**src/rtl/level_ctl.sv**
```systemverilog
`default_nettype none
// +--------------------------------------------------------------------------+
// | level_ctl : screen-exit detection, level switching and reload handshake  |
// | Rev 1.0                                                                  |
// +--------------------------------------------------------------------------+
module level_ctl #(
  parameter logic signed [11:0] TOP_EXIT       = 12'sd4,
  parameter logic signed [11:0] BOTTOM_EXIT    = 12'sd705,
  parameter logic        [11:0] TOP_ENTRY      = 12'd8,
  parameter logic        [11:0] BOTTOM_ENTRY   = 12'd640,
  parameter int                 MAX_LEVEL      = 3,
  parameter int                 CONFIRM_FRAMES = 2,
  parameter int                 SETTLE_FRAMES  = 3,
  parameter int                 ACK_TIMEOUT    = 1024
) (
  input  logic        clk_i,
  input  logic        rst_ni,
  input  logic [11:0] char_y_i,
  input  logic        vblnk_i,
  input  logic        load_ack_i,
  output logic [1:0]  level_o,
  output logic        load_req_o,
  output logic [11:0] load_y_o,
  output logic        busy_o,
  output logic        swap_o,
  output logic        ack_err_o
);

  localparam int              ACK_W     = (ACK_TIMEOUT > 1) ? $clog2(ACK_TIMEOUT) : 1;
  localparam logic [ACK_W-1:0] ACK_LAST = ACK_W'(ACK_TIMEOUT - 1);
  localparam logic [1:0]      LEVEL_MAX = 2'(MAX_LEVEL);
  localparam logic [2:0]      CONF_N    = 3'(CONFIRM_FRAMES);
  localparam logic [2:0]      SETTLE_N  = 3'(SETTLE_FRAMES);

  localparam logic [1:0] S_TRACK   = 2'd0;
  localparam logic [1:0] S_CONFIRM = 2'd1;
  localparam logic [1:0] S_SWAP    = 2'd2;
  localparam logic [1:0] S_SETTLE  = 2'd3;

  logic [1:0]       state_q, state_d;
  logic             dir_up_q, dir_up_d;
  logic [2:0]       frame_cnt_q, frame_cnt_d;
  logic [ACK_W-1:0] ack_cnt_q, ack_cnt_d;
  logic [1:0]       level_q, level_d;
  logic             load_req_q, load_req_d;
  logic [11:0]      load_y_q, load_y_d;
  logic             busy_q, busy_d;
  logic             swap_q, swap_d;
  logic             ack_err_q, ack_err_d;
  logic             vblnk_q, vblnk_dly_q;

  logic frame_smp;
  logic exit_up;
  logic exit_dn;
  logic same_dir;
  logic [2:0] frame_cnt_inc;

  assign frame_smp     = vblnk_q & ~vblnk_dly_q;
  assign exit_up       = ($signed(char_y_i) < TOP_EXIT) && (level_q < LEVEL_MAX);
  // Up has priority should a parameter set ever make both exits overlap.
  assign exit_dn       = ($signed(char_y_i) > BOTTOM_EXIT) && (level_q != 2'd0) && !exit_up;
  assign same_dir      = dir_up_q ? exit_up : exit_dn;
  assign frame_cnt_inc = (frame_cnt_q == 3'd7) ? frame_cnt_q : frame_cnt_q + 3'd1;

  always_ff @(posedge clk_i or negedge rst_ni) begin
    if (!rst_ni) begin
      state_q     <= S_TRACK;
      dir_up_q    <= 1'b0;
      frame_cnt_q <= 3'd0;
      ack_cnt_q   <= '0;
      level_q     <= 2'd0;
      load_req_q  <= 1'b0;
      load_y_q    <= 12'd0;
      busy_q      <= 1'b0;
      swap_q      <= 1'b0;
      ack_err_q   <= 1'b0;
      vblnk_q     <= 1'b0;
      vblnk_dly_q <= 1'b0;
    end else begin
      state_q     <= state_d;
      dir_up_q    <= dir_up_d;
      frame_cnt_q <= frame_cnt_d;
      ack_cnt_q   <= ack_cnt_d;
      level_q     <= level_d;
      load_req_q  <= load_req_d;
      load_y_q    <= load_y_d;
      busy_q      <= busy_d;
      swap_q      <= swap_d;
      ack_err_q   <= ack_err_d;
      vblnk_q     <= vblnk_i;
      vblnk_dly_q <= vblnk_q;
    end
  end

  always_comb begin
    state_d     = state_q;
    dir_up_d    = dir_up_q;
    frame_cnt_d = frame_cnt_q;
    ack_cnt_d   = ack_cnt_q;
    case (state_q)
      S_TRACK: begin
        if (frame_smp && (exit_up || exit_dn)) begin
          state_d     = S_CONFIRM;
          dir_up_d    = exit_up;
          frame_cnt_d = 3'd1;
        end
      end
      S_CONFIRM: begin
        if (frame_cnt_q >= CONF_N) begin
          state_d   = S_SWAP;
          ack_cnt_d = '0;
        end else if (frame_smp) begin
          if (same_dir) begin
            frame_cnt_d = frame_cnt_inc;
          end else begin
            state_d     = S_TRACK;
            frame_cnt_d = 3'd0;
          end
        end
      end
      S_SWAP: begin
        if (load_ack_i || (ack_cnt_q == ACK_LAST)) begin
          state_d     = S_SETTLE;
          frame_cnt_d = 3'd0;
        end else begin
          ack_cnt_d = ack_cnt_q + 1'b1;
        end
      end
      S_SETTLE: begin
        if (frame_cnt_q >= SETTLE_N) begin
          state_d     = S_TRACK;
          frame_cnt_d = 3'd0;
        end else if (frame_smp) begin
          frame_cnt_d = frame_cnt_inc;
        end
      end
      default: begin
        state_d     = S_TRACK;
        frame_cnt_d = 3'd0;
      end
    endcase
  end

  always_comb begin
    level_d    = level_q;
    load_req_d = load_req_q;
    load_y_d   = load_y_q;
    swap_d     = 1'b0;
    ack_err_d  = ack_err_q;
    busy_d     = (state_d == S_SWAP) || (state_d == S_SETTLE);
    if (state_q == S_CONFIRM && state_d == S_SWAP) begin
      level_d    = dir_up_q ? level_q + 2'd1 : level_q - 2'd1;
      load_y_d   = dir_up_q ? BOTTOM_ENTRY : TOP_ENTRY;
      load_req_d = 1'b1;
      swap_d     = 1'b1;
    end
    // Leaving SWAP without an ack can only mean the handshake timed out.
    if (state_q == S_SWAP && state_d == S_SETTLE) begin
      load_req_d = 1'b0;
      if (!load_ack_i) begin
        ack_err_d = 1'b1;
      end
    end
  end

  assign level_o    = level_q;
  assign load_req_o = load_req_q;
  assign load_y_o   = load_y_q;
  assign busy_o     = busy_q;
  assign swap_o     = swap_q;
  assign ack_err_o  = ack_err_q;

endmodule
`default_nettype wire

```
**config.mk**
```make
export PLATFORM = ihp-sg13g2
export DESIGN_NAME = level_ctl
export DESIGN_NICKNAME = d
export VERILOG_FILES = /design/src/rtl/level_ctl.sv
export SDC_FILE = /design/constraint.sdc
export NUM_CORES = 1
export LEC_CHECK = 0
export BUFFER_PORTS_ARGS = -buffer_cell sg13g2_buf_2
export CAP_MARGIN = 15
export CORE_UTILIZATION = 59
export DETAILED_ROUTE_END_ITERATION = 10
export PLACE_DENSITY = 0.88
export SLEW_MARGIN = 20
export SYNTH_ARGS = -nofsm -noshare
export SYNTH_HDL_FRONTEND = slang
export SYNTH_SLANG_ARGS = --single-unit
```
**constraint.sdc**
```tcl
create_clock -name clk_i -period 2 [get_ports clk_i]
set_input_delay 0.4 -clock clk_i [delete_from_list [all_inputs] [get_ports clk_i]]
set_output_delay 0.4 -clock clk_i [all_outputs]
set_load 0.01 [all_outputs]
```
After elaboration in Yosys (flattened, before gate mapping)
Index checks and enable logic that the tools add are counted.
{"block": "totals", "latch_bits": 0, "wordCells": 81, "mem_bits_ro": 0, "mem_bits_rw": 0, "mem_count": 0, "output_inout_bits": 18, "inputBits": 16, "ff_bits": 36}
{"block": "classes", "eq_ne": 14, "n_addsub": 4, "n_bitwise": 3, "shift": 0, "order_cmp": 5, "multipliers": 0, "reduce_logical": 18, "n_mux": 25, "div": 0}
{"operator": "10-bit two-way mux", "count": 3}
{"operator": "3-bit two-way mux", "count": 8}
{"operator": "10-bit one-hot mux with 2 select lines", "count": 1}
{"operator": "2-bit two-way mux", "count": 7}
{"operator": "12-bit by 11-bit > comparator with 1-bit output, second input constant", "count": 1}
{"operator": "12-bit by 4-bit less-than comparator with 1-bit output, second input constant", "count": 1}
{"operator": "2-bit != test, second input constant", "count": 6}
{"operator": "3-bit one-hot mux with 4 select lines", "count": 1}
{"operator": "10-bit by 1-bit adder with 10-bit output, second input constant", "count": 1}
{"operator": "10-bit equality test, second input constant", "count": 1}
{"operator": "2-bit equality test, second input constant", "count": 4}
{"operator": "2-bit one-hot mux with 4 select lines", "count": 1}
{"operator": "3-bit by 2-bit >= comparator with 1-bit output, second input constant", "count": 2}
{"operator": "1-bit logical AND", "count": 6}
{"operator": "2-bit nonzero test", "count": 3}
{"operator": "5-bit AND reduction", "count": 1}
{"operator": "1-bit two-way mux", "count": 4}
{"operator": "2-bit AND reduction", "count": 2}
{"operator": "3-bit by 1-bit adder with 3-bit output, second input constant", "count": 1}
{"operator": "3-bit equality test, second input constant", "count": 1}
{"operator": "1-bit logical OR", "count": 3}
{"operator": "3-bit != test, second input constant", "count": 1}
{"operator": "3-bit AND reduction", "count": 1}
{"operator": "2-bit by 1-bit adder with 2-bit output, second input constant", "count": 1}
{"operator": "other kinds (7)", "count": 8}

Longest topological paths before layout
Gate-level depths: netlist of run 1.
{"block": "logic_depth", "ltp_word": 13, "depth_mapped": 9, "depth_no_buf": 6}

Least setup slack after synthesis of run 1
OpenSTA, ideal clock, no wires.
{"block": "synth_timing", "kind": "input -> register", "from": "input port char_y_i[3]", "to": "register frame_cnt_q[0]", "t_required_ns": 1.878, "arrival_time_ns": 1.265, "path_slack_ns": 0.614, "setup_time_ns": 0.122, "path_stages": 6, "path_buffers": 0, "cell_sequence": "nor4_2 a21oi_1 and2_1 a21o_1 a221oi_1 mux2_1"}
{"block": "synth_via", "elab_chain_len": 9, "word_cells_on_any_way": 15, "classes_between": "2 x order compare; 1 x eq/ne; 5 x mux; 7 x reduce/logical"}
{"element": "start, declared", "line": "18", "rtl": "input logic [11:0] char_y_i,"}
{"element": "12-bit by 4-bit less-than comparator with 1-bit output", "line": "59", "rtl": "assign exit_up = ($signed(char_y_i) < TOP_EXIT) && (level_q < LEVEL_MAX);"}
{"element": "1-bit logical AND", "line": "59"}
{"element": "1-bit zero test", "line": "61", "rtl": "assign exit_dn = ($signed(char_y_i) > BOTTOM_EXIT) && (level_q != 2'd0) && !exit_up;"}
{"element": "1-bit logical AND", "line": "61"}
{"element": "1-bit two-way mux", "line": "62", "rtl": "assign same_dir = dir_up_q ? exit_up : exit_dn;"}
{"element": "3-bit two-way mux", "line": "113", "rtl": "if (same_dir) begin"}
{"element": "3-bit two-way mux", "line": "112", "rtl": "end else if (frame_smp) begin"}
{"element": "3-bit two-way mux", "line": "109", "rtl": "if (frame_cnt_q >= CONF_N) begin"}
{"element": "3-bit one-hot mux with 4 select lines", "line": "100", "rtl": "case (state_q)"}
{"element": "end signal, assigned", "line": "82", "rtl": "frame_cnt_q <= frame_cnt_d;"}
{"element": "end, declared", "line": "42", "rtl": "logic [2:0] frame_cnt_q, frame_cnt_d;"}
Several ways; a longest one is shown, not always the timed one. The select of a mux whose other input is x is not followed.
A chain may end at the register's enable or synchronous reset.

==> results of run 1 <==
## critical path: cells and delay by family, from the launching register on
| family | cells | cell delay, ns |
|---|---|---|
| simple gates | 2 | 0.27 |
| compound gates | 3 | 0.44 |
| flops | 1 | 0.21 |
| buf+inv | 3 | 0.44 |
## layout make-up
type                    instances  area share [%]
inverters                      11            2.10
multi-input cells             121            41.3
clock inverters                 3           0.574
clock buffers                   5            1.59
flip-flops and latches         25            43.0
repair buffers                 30            9.12
tie cells                       9            2.30
## sequential cells by signal, summed over array words and instances (netlist names)
signal       cells
state_q          1
vblnk_q          1
vblnk_dly_q      1
load_y_o         2
frame_cnt_q      3
swap_o           1
dir_up_q         1
ack_cnt_q       10
busy_o           1
level_o          2
load_req_o       1
ack_err_o        1
## path summary, 6_finish.rpt
kind	start	depth (start not counted)	to	slack, ns
max	busy_o	8	ack_cnt_q[5]	0.52
min in group asynchronous	rst_ni	1	ack_cnt_q[6]	0.42
max reg2reg	busy_o	8	ack_cnt_q[5]	0.52
min reg2reg	vblnk_q	0	vblnk_dly_q	0.22
max in group asynchronous	rst_ni	3	state_q[0]	1.11
min	vblnk_q	0	vblnk_dly_q	0.22
## layout by cell type (no fill, tap or decap), types with 3 or more instances in the layout
master     n
o21ai_1   29
buf_2     28
dfrbpq_1  25
nand2_1   22
inv_1     14
and2_1    11
tielo      9
nor2_1     7
nand2b_1   7
buf_1      7
a221oi_1   5
nand3_1    5
a21o_1     5
nor2b_1    4
a21oi_1    3
## per-layer routing
metal   track usage, %  routed length [µm]  vias to the layer above  part of all wire, %
Metal5               0                   0                        -                    0
Metal4               0                 277                        0                  6.2
Metal1               -                   -                      649                    -
Metal2            17.8                2470                      535                   55
Metal3            9.33                1740                       58                   39
## power by group through the flow
stage / Sequential, mW / Combinational (mW) / Clock (mW)
2_1_floorplan: 0.922 / 0.361 / 0
3_3_place_gp: 0.923 / 0.464 / 0
3_5_place_dp: 0.926 / 0.479 / 0
4_1_cts: 0.912 / 0.483 / 0.161
5_1_grt: 0.925 / 0.544 / 0.179
6_report: 0.911 / 0.484 / 0.154
## through the flow
step / total power, mW / cell area (µm²) / hold slack [ns]
after floorplan: 1.28 / 2660 / 0.191
after global placement: 1.39 / 2780 / 0.197
after detailed placement: 1.41 / 2780 / 0.203
after CTS: 1.56 / 2840 / 0.222
after global routing: 1.65 / 2840 / 0.229
final: 1.55 / 2840 / 0.216
## cell families (layout without fill, tap and decap cells)
group,count (synthesis),in the layout,synth area share [%]
muxes,1,1,0.698
other,1,9,0.279
buffers and inverters,25,49,7.40
xor gates and xnor gates,3,3,1.68
DFF,25,25,47.1
and+or+nand+nor,73,73,25.6
AOI/OAI and AO/OA,44,44,17.2
==> out/qor.yml, run 1 <==
sta:
  finalSetupViolCount: 0
  finalClockSkew_ns: 0.00610
  hold_viol: 0
  slew_headroom_pct: 87.2
  drv_slew: 0
  rsz0062_at_grt: "false"
  finalSetupTns_ns: 0
  final.min_clock_period_ns: 1.48
  fmax_mhz: 674
  setup_ws_ns: 0.516
  tightest_slew_ns: 0.320
  period_share_pct: 74.2
  drv_fanout: 0
drt:
  drcViolationCount: 0
  wl_per_cell_um: 22.0
  avgViaCountPerCell: 6.09
  dr.pass1.iters: 4
  first_iter_violations: 85
  antenna_left: 0
  vias: 1242
  totalWireLength_um: 4490
placement:
  place_inst: 196
  hpwlAfterDp_um: 3640
  pre_cts_slack_ns: 0.353
  place.gp.congestion: 0.568
  port_buffers: 23
cts:
  numCtsBuffers: 5
  clk_pin_slew_ns: 0.07
  cts_resized: 0
  htree_levels: 2
  cts_setup_buffers: 0
  cts_root_buf: "buf_2"
  cts_tree: "done"
  cts.sinks: 25
  cts_hold_buffers: 0
  clockBufferDepth: 2
  clk_latency_ns: 0.20
worst_setup_path:
  cp_cell_sequence: "buf_1, nand2b_2, or2_1, a22oi_1, buf_1, inv_1, o21ai_1, o21ai_1"
  crit_fanout: 8
  arrival_ns: 1.58
  crit_slowest_cell: "a22oi_1"
  cp_slowest_stage_delay_ns: 0.26
  cp_data_required_time_ns: 2.09
  crit_path_end_kind: "register"
  critPathKind: "reg2reg"
  cp-start-kind: "register"
finish:
  multi_input_area_um2: 1170
  syn2layout_area_growth_pct: 9.50
  antennaDiodeCount: 0
  nets: 219
  final_core_util_pct: 67.3
  final-seq-area_um2: 1220
  finalNonFillerCells: 204
  fillers: 204
  drive_gt1_share_pct: 16.2
floorplanning:
  die_area_um2: 10300
  nWellTaps: 0
  die_x_um: 101
  die_y_um: 101
  io_pins: 34
  rows: 17
  core_um2: 4230
  start_util_pct: 61.5
logic_synthesis:
  ys_seq_elements: 25
  synth-warning-count: 1
  yosysTopAreaCellShare_pct: 47.1
  synth_most_common_cell: "o21ai_1"
  synth_top_area_cell: "dfrbpq_1"
  synth-seq-area-share_pct: 47.1
  synth_cell_type_count: 31
  netlist_area_um2: 2600
  synth_area_leaders: "dfrbpq_1 47%, o21ai_1 10%, nand2_1 6.1%"
  netlist_top_cells_count: "29 x o21ai_1, 25 x dfrbpq_1, 22 x nand2_1"
  ys.flop_type: "dfrbpq_1"
  synth_cells: 172
  avgSynthCellArea_um2: 15.1
power:
  p_seq_share_pct: 58.8
  power.density_nw_per_um2: 545
  sw_frac_of_total_pct: 28.8
  comb_power_share_pct: 31.3
  power_leakage_nw: 102
  internal_power_mw: 1.10
  power_frac_clock_pct: 10.0
  p_sw_mw: 0.446
  ir_drop_mv: 4.74
flow_run:
  drv_cap: 0
global_route:
  gr-total-overflow: 0
  grt_max_degree: 9
  grt_pass1_vias: 1240
  grt_pass1_wl_um: 7460
  grt_usage_pct: 6.47
  antenna_found_initial: 0
run_status:
  status: "finished, final reports clean"
hold_path:
  hp-class: "reg2reg"
No activity file was read; power rests on OpenSTA's default activity.
==> inputs of run 2 (changes only) <==
--- a/config.mk
+++ b/config.mk
@@ -5,11 +5,12 @@
 export SDC_FILE = /design/constraint.sdc
 export NUM_CORES = 1
 export LEC_CHECK = 0
+export ABC_AREA = 1
 export BUFFER_PORTS_ARGS = -buffer_cell sg13g2_buf_2
 export CAP_MARGIN = 15
-export CORE_UTILIZATION = 59
+export CORE_UTILIZATION = 54
 export DETAILED_ROUTE_END_ITERATION = 10
-export PLACE_DENSITY = 0.88
+export PLACE_DENSITY = 0.81
 export SLEW_MARGIN = 20
 export SYNTH_ARGS = -nofsm -noshare
 export SYNTH_HDL_FRONTEND = slang
==> constraint.sdc (replaced) <==
create_clock -name clk_i -period 1.4 [get_ports clk_i]
set_input_delay 0.28 -clock clk_i [delete_from_list [all_inputs] [get_ports clk_i]]
set_output_delay 0.28 -clock clk_i [all_outputs]
set_load 0.01 [all_outputs]
==> run 2 against run 1 <==
- the run now ends with negative setup slack unresolved
- cell count rose by 16%
- fmax rose by 4.3%
- combinational power rose by 47%
- via count rose by 4.0%
- die area rose by 6.3%
- hold slack got worse by 0.060 ns
- sequential share of layout area fell by 3.2 points
- sequential cell count did not move
- count of clock-buffer cells in the layout did not move
- routed wire length rose by 7.4%
==> out/qor.yml, run 2 <==
run_status:
  status: "complete, but fails checks"
  violations: "negative setup slack"
logic_synthesis:
  netlist_area_um2: 2610  # +0.35%
  synth_cell_type_count: 25  # -19%
  synthMuxAreaShare_pct: 0  # -0.70 points
  synth_top_area_cell: "dfrbpq_1"
  yosys.area_share.simple_pct: 32.3  # +6.7 points
  ys_seq_elements: 25  # unchanged
  netlist_top_cells_count: "31 x nand2_1, 25 x dfrbpq_1, 22 x inv_1"
  synth_cells: 183  # +6.4%
  synth_xor_area_share_pct: 1.11  # -0.56 points
  synth_comb_area_leader: "simple AND/OR/NAND/NOR gates"
  synth_most_common_cell: "nand2_1"
  ys.flop_type: "dfrbpq_1"
  synth-seq-area-share_pct: 47.0  # -0.16 points
  avgSynthCellArea_um2: 14.2  # -5.7%
  yosysTopAreaCellShare_pct: 47.0  # -0.16 points
  synth_compound_area_share_pct: 8.42  # -8.8 points
  synth-warning-count: 1  # unchanged
  synth_area_leaders: "dfrbpq_1 47%, nand2_1 8.6%, nand3_1 5.9%"
floorplanning:
  start_util_pct: 55.4  # -6.0 points
  core_um2: 4700  # +11%
  die_x_um: 104  # +3.1%
  die_area_um2: 10900  # +6.3%
  nWellTaps: 0  # unchanged
  die_y_um: 104  # +3.1%
  io_pins: 34  # unchanged
  rows: 18  # +1
drt:
  drcViolationCount: 0  # unchanged
  wl_per_cell_um: 20.4  # -7.2%
  first_iter_violations: 85  # unchanged
  avgViaCountPerCell: 5.47  # -10%
  totalWireLength_um: 4830  # +7.4%
  vias: 1292  # +4.0%
  dr.pass1.iters: 4  # unchanged
  antenna_left: 0  # unchanged
global_route:
  antenna_found_initial: 0  # unchanged
  grt_pass1_vias: 1236  # -0.32%
  grt_max_degree: 9  # unchanged
  grt_usage_pct: 6.41  # -0.062 points
  grt_pass1_wl_um: 7640  # +2.4%
  gr-total-overflow: 0  # unchanged
sta:
  slew_headroom_pct: 90.5  # +3.2 points
  period_share_pct: 102  # +27 points
  tightest_slew_ns: 0.239  # -0.0808 ns
  fmax_mhz: 703  # +4.3%
  hold_viol: 0  # unchanged
  finalHoldWorstSlack_ns: 0.156  # -0.0603 ns
  final.min_clock_period_ns: 1.42  # -0.0610 ns
  setup_ws_ns: -0.0229  # -0.539 ns
  rsz0062_at_grt: "true"
  drv_fanout: 0  # unchanged
  finalSetupViolCount: 2  # +2
  drv_slew: 0  # unchanged
  finalClockSkew_ns: 0.0102  # +0.00414 ns
cts:
  numCtsBuffers: 5  # unchanged
  cts.sinks: 25  # unchanged
  cts_tree: "done"
  clk_latency_ns: 0.21  # about the same
  clk_pin_slew_ns: 0.07  # about the same
  clockBufferDepth: 2  # unchanged
  htree_levels: 2  # unchanged
  cts_root_buf: "buf_2"
  cts_hold_buffers: 0  # unchanged
finish:
  drive_gt1_share_pct: 25.0  # +8.8 points
  top_regs: "ack_cnt_q x10, frame_cnt_q x3"
  finalNonFillerCells: 236  # +16%
  regMostFlops: "ack_cnt_q"
  nets: 251  # +15%
  final_common_cell: "nand2_1"
  final_cell_mix: "29 x nand2_1, 28 x buf_2, 25 x inv_1, 23 x dfrbpq_1, 22 x buf_1"
  antennaDiodeCount: 0  # unchanged
  syn2layout_area_growth_pct: 18.3
  largest_register_ffs: 10  # unchanged
worst_setup_path:
  crit_fanout: 4  # -4
  cp_cell_sequence: "nand2_2, nor2_2, nand2_2, nor2_2, nand2_2, nor3_2, nand3_1, nand2b_2, nand2_2, nand3_1, buf_8, buf_8, nand3_1, nand2_2"
  arrival_ns: 1.52  # -0.06 ns
  cp_data_required_time_ns: 1.49  # -0.60 ns
  crit_top_cell: "nand2_2"
  crit_slowest_cell: "dfrbpq_2"
  cp_slowest_stage_delay_ns: 0.21  # -0.05 ns
  critPathKind: "reg2reg"
  crit_path_end_kind: "register"
  cp-start-kind: "register"
hold_path:
  hp-class: "in2reg"
power:
  power.density_nw_per_um2: 704  # +29%
  power_leakage_nw: 117  # +15%
  ir_drop_mv: 14.5  # +210%
placement:
  place.gp.congestion: 0.453  # -20%
  port_buffers: 23  # unchanged
  hpwlAfterDp_um: 3780  # +3.8%
  place_inst: 219  # +12%
flow_run:
  drv_cap: 0  # unchanged
## run 2: power by group
part           internal (mW)  switching, mW
sequential              1.15         0.0796
clock                 0.0783          0.153
combinational          0.355          0.356
total                   1.58          0.589
## run 2: repair_timing
item,4_1_cts,5_1_grt
pin swaps,0,5
endpoints found under the setup margin,9,13
resized for setup,3,12
setup buffers,1,8
## run 2: layer usage
metal	wire length, µm	GRT usage [%]	part of all wire [%]
Metal5	0	0	0
Metal4	272	0.406	5.6
Metal3	1730	8.49	36
Metal2	2820	18.1	58
## run 2: logic make-up (layout without fill, tap and decap cells)
family / after synthesis / in the layout
buffers and inverters: 35 / 80
flip-flops: 25 / 25
XOR/XNOR: 2 / 2
AO/OA/AOI/OAI: 23 / 23
AND/OR/NAND/NOR: 97 / 97
other: 1 / 9
## run 2: worst max-delay path: cells and delay by family, from the launching register on
kind | cells | cell delay, ns
buffers and inverters | 2 | 0.17
flip-flops | 1 | 0.21
AND/OR/NAND/NOR | 12 | 0.92
## run 2: area by class of cell
type	count	area [µm²]
timing repair buffer	50	508
multi-input combinational	122	1100
sequential	25	1230
clock inverter	3	16.3
inverter	22	120
clock buffer	5	45.4
tie	9	65.3
fill	247	1620
## run 2: final timing paths
| kind | to | from | slack (ns) | depth (start not counted) |
|---|---|---|---|---|
| setup reg to reg | frame_cnt_q[1] | ack_cnt_q[1] | -0.02 | 14 |
| max in group asynchronous | ack_cnt_q[3] | rst_ni | 0.82 | 2 |
| hold reg to reg | vblnk_dly_q | vblnk_q | 0.22 | 0 |
| setup / recovery | frame_cnt_q[1] | ack_cnt_q[1] | -0.02 | 14 |
| hold / removal | vblnk_q | vblnk_i | 0.16 | 1 |
| min in group asynchronous | ack_cnt_q[4] | rst_ni | 0.26 | 1 |
## run 2: stage by stage
step                      TNS [ns]  area, µm²  worst slack (ns)  util (%)  power [mW]
after global routing        -0.760       3080            -0.116      65.6        2.29
final                      -0.0285       3080           -0.0229      65.6        2.17
after detailed placement     -1.73       2840            -0.157      60.5        1.80
after floorplan                  0       2670            0.0934         -        1.68
after CTS                        0       2920           0.00712      62.1        2.03
after global placement      -0.602       2840           -0.0661      60.5        1.76
==> inputs of run 3 (changes only) <==
--- a/config.mk
+++ b/config.mk
@@ -5,11 +5,11 @@
 export SDC_FILE = /design/constraint.sdc
 export NUM_CORES = 1
 export LEC_CHECK = 0
-export ABC_AREA = 1
 export BUFFER_PORTS_ARGS = -buffer_cell sg13g2_buf_2
 export CAP_MARGIN = 15
 export CORE_UTILIZATION = 54
 export DETAILED_ROUTE_END_ITERATION = 10
+export GPL_TIMING_DRIVEN = 1
 export PLACE_DENSITY = 0.81
 export SLEW_MARGIN = 20
 export SYNTH_ARGS = -nofsm -noshare
==> run 3 against run 2 <==
- the flow now finishes without violations
- combinational power rose by 1%
- non-clock buffer count fell by 13
- critical endpoint is now ack_cnt_q[3]
- hold slack got worse by 0.0070 ns
- first-iteration DRC count decreased by 35%
- clock power down 2%
- highest routed layer unchanged
==> out/qor.yml, run 3 (synthesis results as in run 1) <==
global_route:
  grt_max_degree: 9  # unchanged
  grt_pass1_wl_um: 7420  # -2.9%
  antenna_found_initial: 0  # unchanged
  grt_pass1_vias: 1223  # -1.1%
  grt_usage_pct: 6.22  # -0.19 points
  gr-total-overflow: 0  # unchanged
floorplanning:
  start_util_pct: 58.9  # +3.5 points
  die_area_um2: 10900  # -0.23%
  rows: 17  # -1
  nWellTaps: 0  # unchanged
  io_pins: 34  # unchanged
  die_x_um: 104  # -0.11%
  die_y_um: 104  # -0.11%
  core_um2: 4410  # -6.2%
cts:
  cts.sinks: 25  # unchanged
  cts_hold_buffers: 0  # unchanged
  htree_levels: 2  # unchanged
  clk_pin_slew_ns: 0.08  # about the same
  cts_tree: "done"
  numCtsBuffers: 5  # unchanged
  clockBufferDepth: 2  # unchanged
  cts_root_buf: "buf_2"
  clk_latency_ns: 0.21  # about the same
sta:
  final.min_clock_period_ns: 1.31  # -0.110 ns
  setup_ws_ns: 0.0871  # +0.110 ns
  tightest_slew_ns: 0.282  # +0.0425 ns
  drv_fanout: 0  # unchanged
  drv_slew: 0  # unchanged
  finalSetupViolCount: 0  # -2
  slew_headroom_pct: 88.8  # -1.7 points
  fmax_mhz: 762  # +8.4%
  period_share_pct: 93.8  # -7.9 points
  hold_viol: 0  # unchanged
  finalSetupTns_ns: 0  # +0.0285 ns
  finalClockSkew_ns: 0.0121  # +0.00187 ns
finish:
  regMostFlops: "ack_cnt_q"
  largest_register_ffs: 10  # unchanged
  nets: 226  # -10%
  antennaDiodeCount: 0  # unchanged
  syn2layout_area_growth_pct: 11.7
  drive_gt1_share_pct: 17.1  # -7.9 points
  final_area_um2: 2900  # -5.9%
  final_common_cell: "o21ai_1"
  top_regs: "ack_cnt_q x10, frame_cnt_q x3"
  final_cell_mix: "29 x o21ai_1, 28 x buf_2, 22 x nand2_1, 22 x dfrbpq_1"
placement:
  place_area_um2: 2830  # -0.57%
  place.gp.congestion: 0.574  # +27%
  pre_cts_slack_ns: -0.0158  # +0.141 ns
  hpwlAfterDp_um: 3700  # -2.1%
  port_buffers: 23  # unchanged
drt:
  wl_per_cell_um: 21.6  # +5.8%
  antenna_left: 0  # unchanged
  first_iter_violations: 55  # -35%
  avgViaCountPerCell: 5.96  # +8.8%
  drt-metal2-wl_um: 2350  # -17%
  dr.pass1.iters: 4  # unchanged
  wl_metal3_um: 1940  # +12%
  vias: 1257  # -2.7%
  wl_metal4_um: 273  # +0.37%
  totalWireLength_um: 4560  # -5.5%
  drcViolationCount: 0  # unchanged
power:
  power_mw: 2.25  # +3.5%
  power_frac_clock_pct: 10.1  # -0.6 points
  ir_drop_mv: 11.1  # -23%
  p_seq_share_pct: 57.9  # +1.3 points
  power.density_nw_per_um2: 774  # +10%
  comb_power_share_pct: 32.0  # -0.8 points
  power_leakage_nw: 107  # -8.9%
  sw_frac_of_total_pct: 29.1  # +1.9 points
  internal_power_mw: 1.59  # +0.79%
  p_sw_mw: 0.653  # +11%
flow_run:
  drv_cap: 0  # unchanged
worst_setup_path:
  critPathKind: "reg2reg"
  cp_slowest_stage_delay_ns: 0.23  # +0.02 ns
  ff2ff_setup_slack_ns: 0.09  # +0.11 ns
  cp_data_required_time_ns: 1.47  # -0.02 ns
  cp_cell_sequence: "and4_1, and4_1, a22oi_1, buf_1, buf_1, o21ai_1, nand2_1, o21ai_1"
  reg2reg_to: "ack_cnt_q[3]"
  crit_fanout: 5  # +1
  cp-start-kind: "register"
  ff2ff_path_depth: 8  # -6
  reg2reg_from: "ack_cnt_q[5]"
  crit_slowest_cell: "dfrbpq_1"
  arrival_ns: 1.39  # -0.13 ns
  crit_path_end_kind: "register"
hold_path:
  hp-class: "in2reg"
  worstHoldStart: "vblnk_i"
  holdPathEnd: "vblnk_q"
  hold_depth: 1  # unchanged
run_status:
  status: "finished, final reports clean"
[run 3: cell types whose count changed in the layout (fill, tap and decap cells not counted), moves of 3 or more]
cell | before | now
buf_8 | 4 | 0
o21ai_1 | 15 | 29
a221oi_1 | 0 | 5
and2_1 | 1 | 11
inv_1 | 25 | 14
buf_1 | 22 | 14
nand2_1 | 29 | 22
nor2_1 | 14 | 7
a21o_1 | 1 | 5
nand3_1 | 17 | 5
nor2_2 | 4 | 1
nand2_2 | 16 | 1
[run 3: layout make-up]
cell class	count	area (µm²)
tie cells	9	65.3
clock inverters	3	16.3
flip-flops and latches	25	1230
fillers	229	1510
multi-input cells	121	1170
clock buffers	5	45.4
inverters	11	59.9
repair buffers	37	310
[run 3: power groups by stage]
stage	combinational, mW	sequential [mW]	clock, mW
floorplan	0.515	1.32	0
global placement	0.692	1.31	0
detailed placement	0.712	1.32	0
CTS	0.717	1.30	0.235
global route	0.806	1.32	0.268
finish	0.718	1.30	0.227
[run 3: timing repair]
action,4_1_cts,5_1_grt
gates resized for setup,0,3
endpoints found under the setup margin,0,6
setup buffers,0,1
[run 3: worst max-delay path by stage]
stage | startpoint | to
detailed placement | char_y_i[6] | state_q[0]
global placement | char_y_i[6] | state_q[0]
finish | ack_cnt_q[5] | ack_cnt_q[3]
CTS | ack_cnt_q[4] | ack_cnt_q[3]
global route | level_o[1] | state_q[0]
floorplan | char_y_i[3] | frame_cnt_q[0]
[run 3: stage by stage]
step / instances / hold slack [ns] / util (%)
global route: 211 / 0.120 / 65.8
CTS: 210 / 0.142 / 65.5
finish: 211 / 0.149 / 65.8
floorplan: 180 / 0.191 / -
detailed placement: 202 / 0.211 / 64.1
global placement: 202 / 0.198 / 64.1
[run 3: critical path, delay by kind of cell (launching register included)]
kind | cells | cell delay (ns)
AND/OR/NAND/NOR | 3 | 0.50
buffers and inverters | 2 | 0.25
flip-flops | 1 | 0.23
AO/OA/AOI/OAI | 3 | 0.19
[run 3: metal layers]
layer | GRT usage [%] | up-vias | part of all wire (%)
Metal1 | - | 667 | -
Metal2 | 16.0 | 544 | 52
Metal3 | 9.35 | 46 | 42
Metal4 | 0.448 | 0 | 6.0
Metal5 | 0 | - | 0
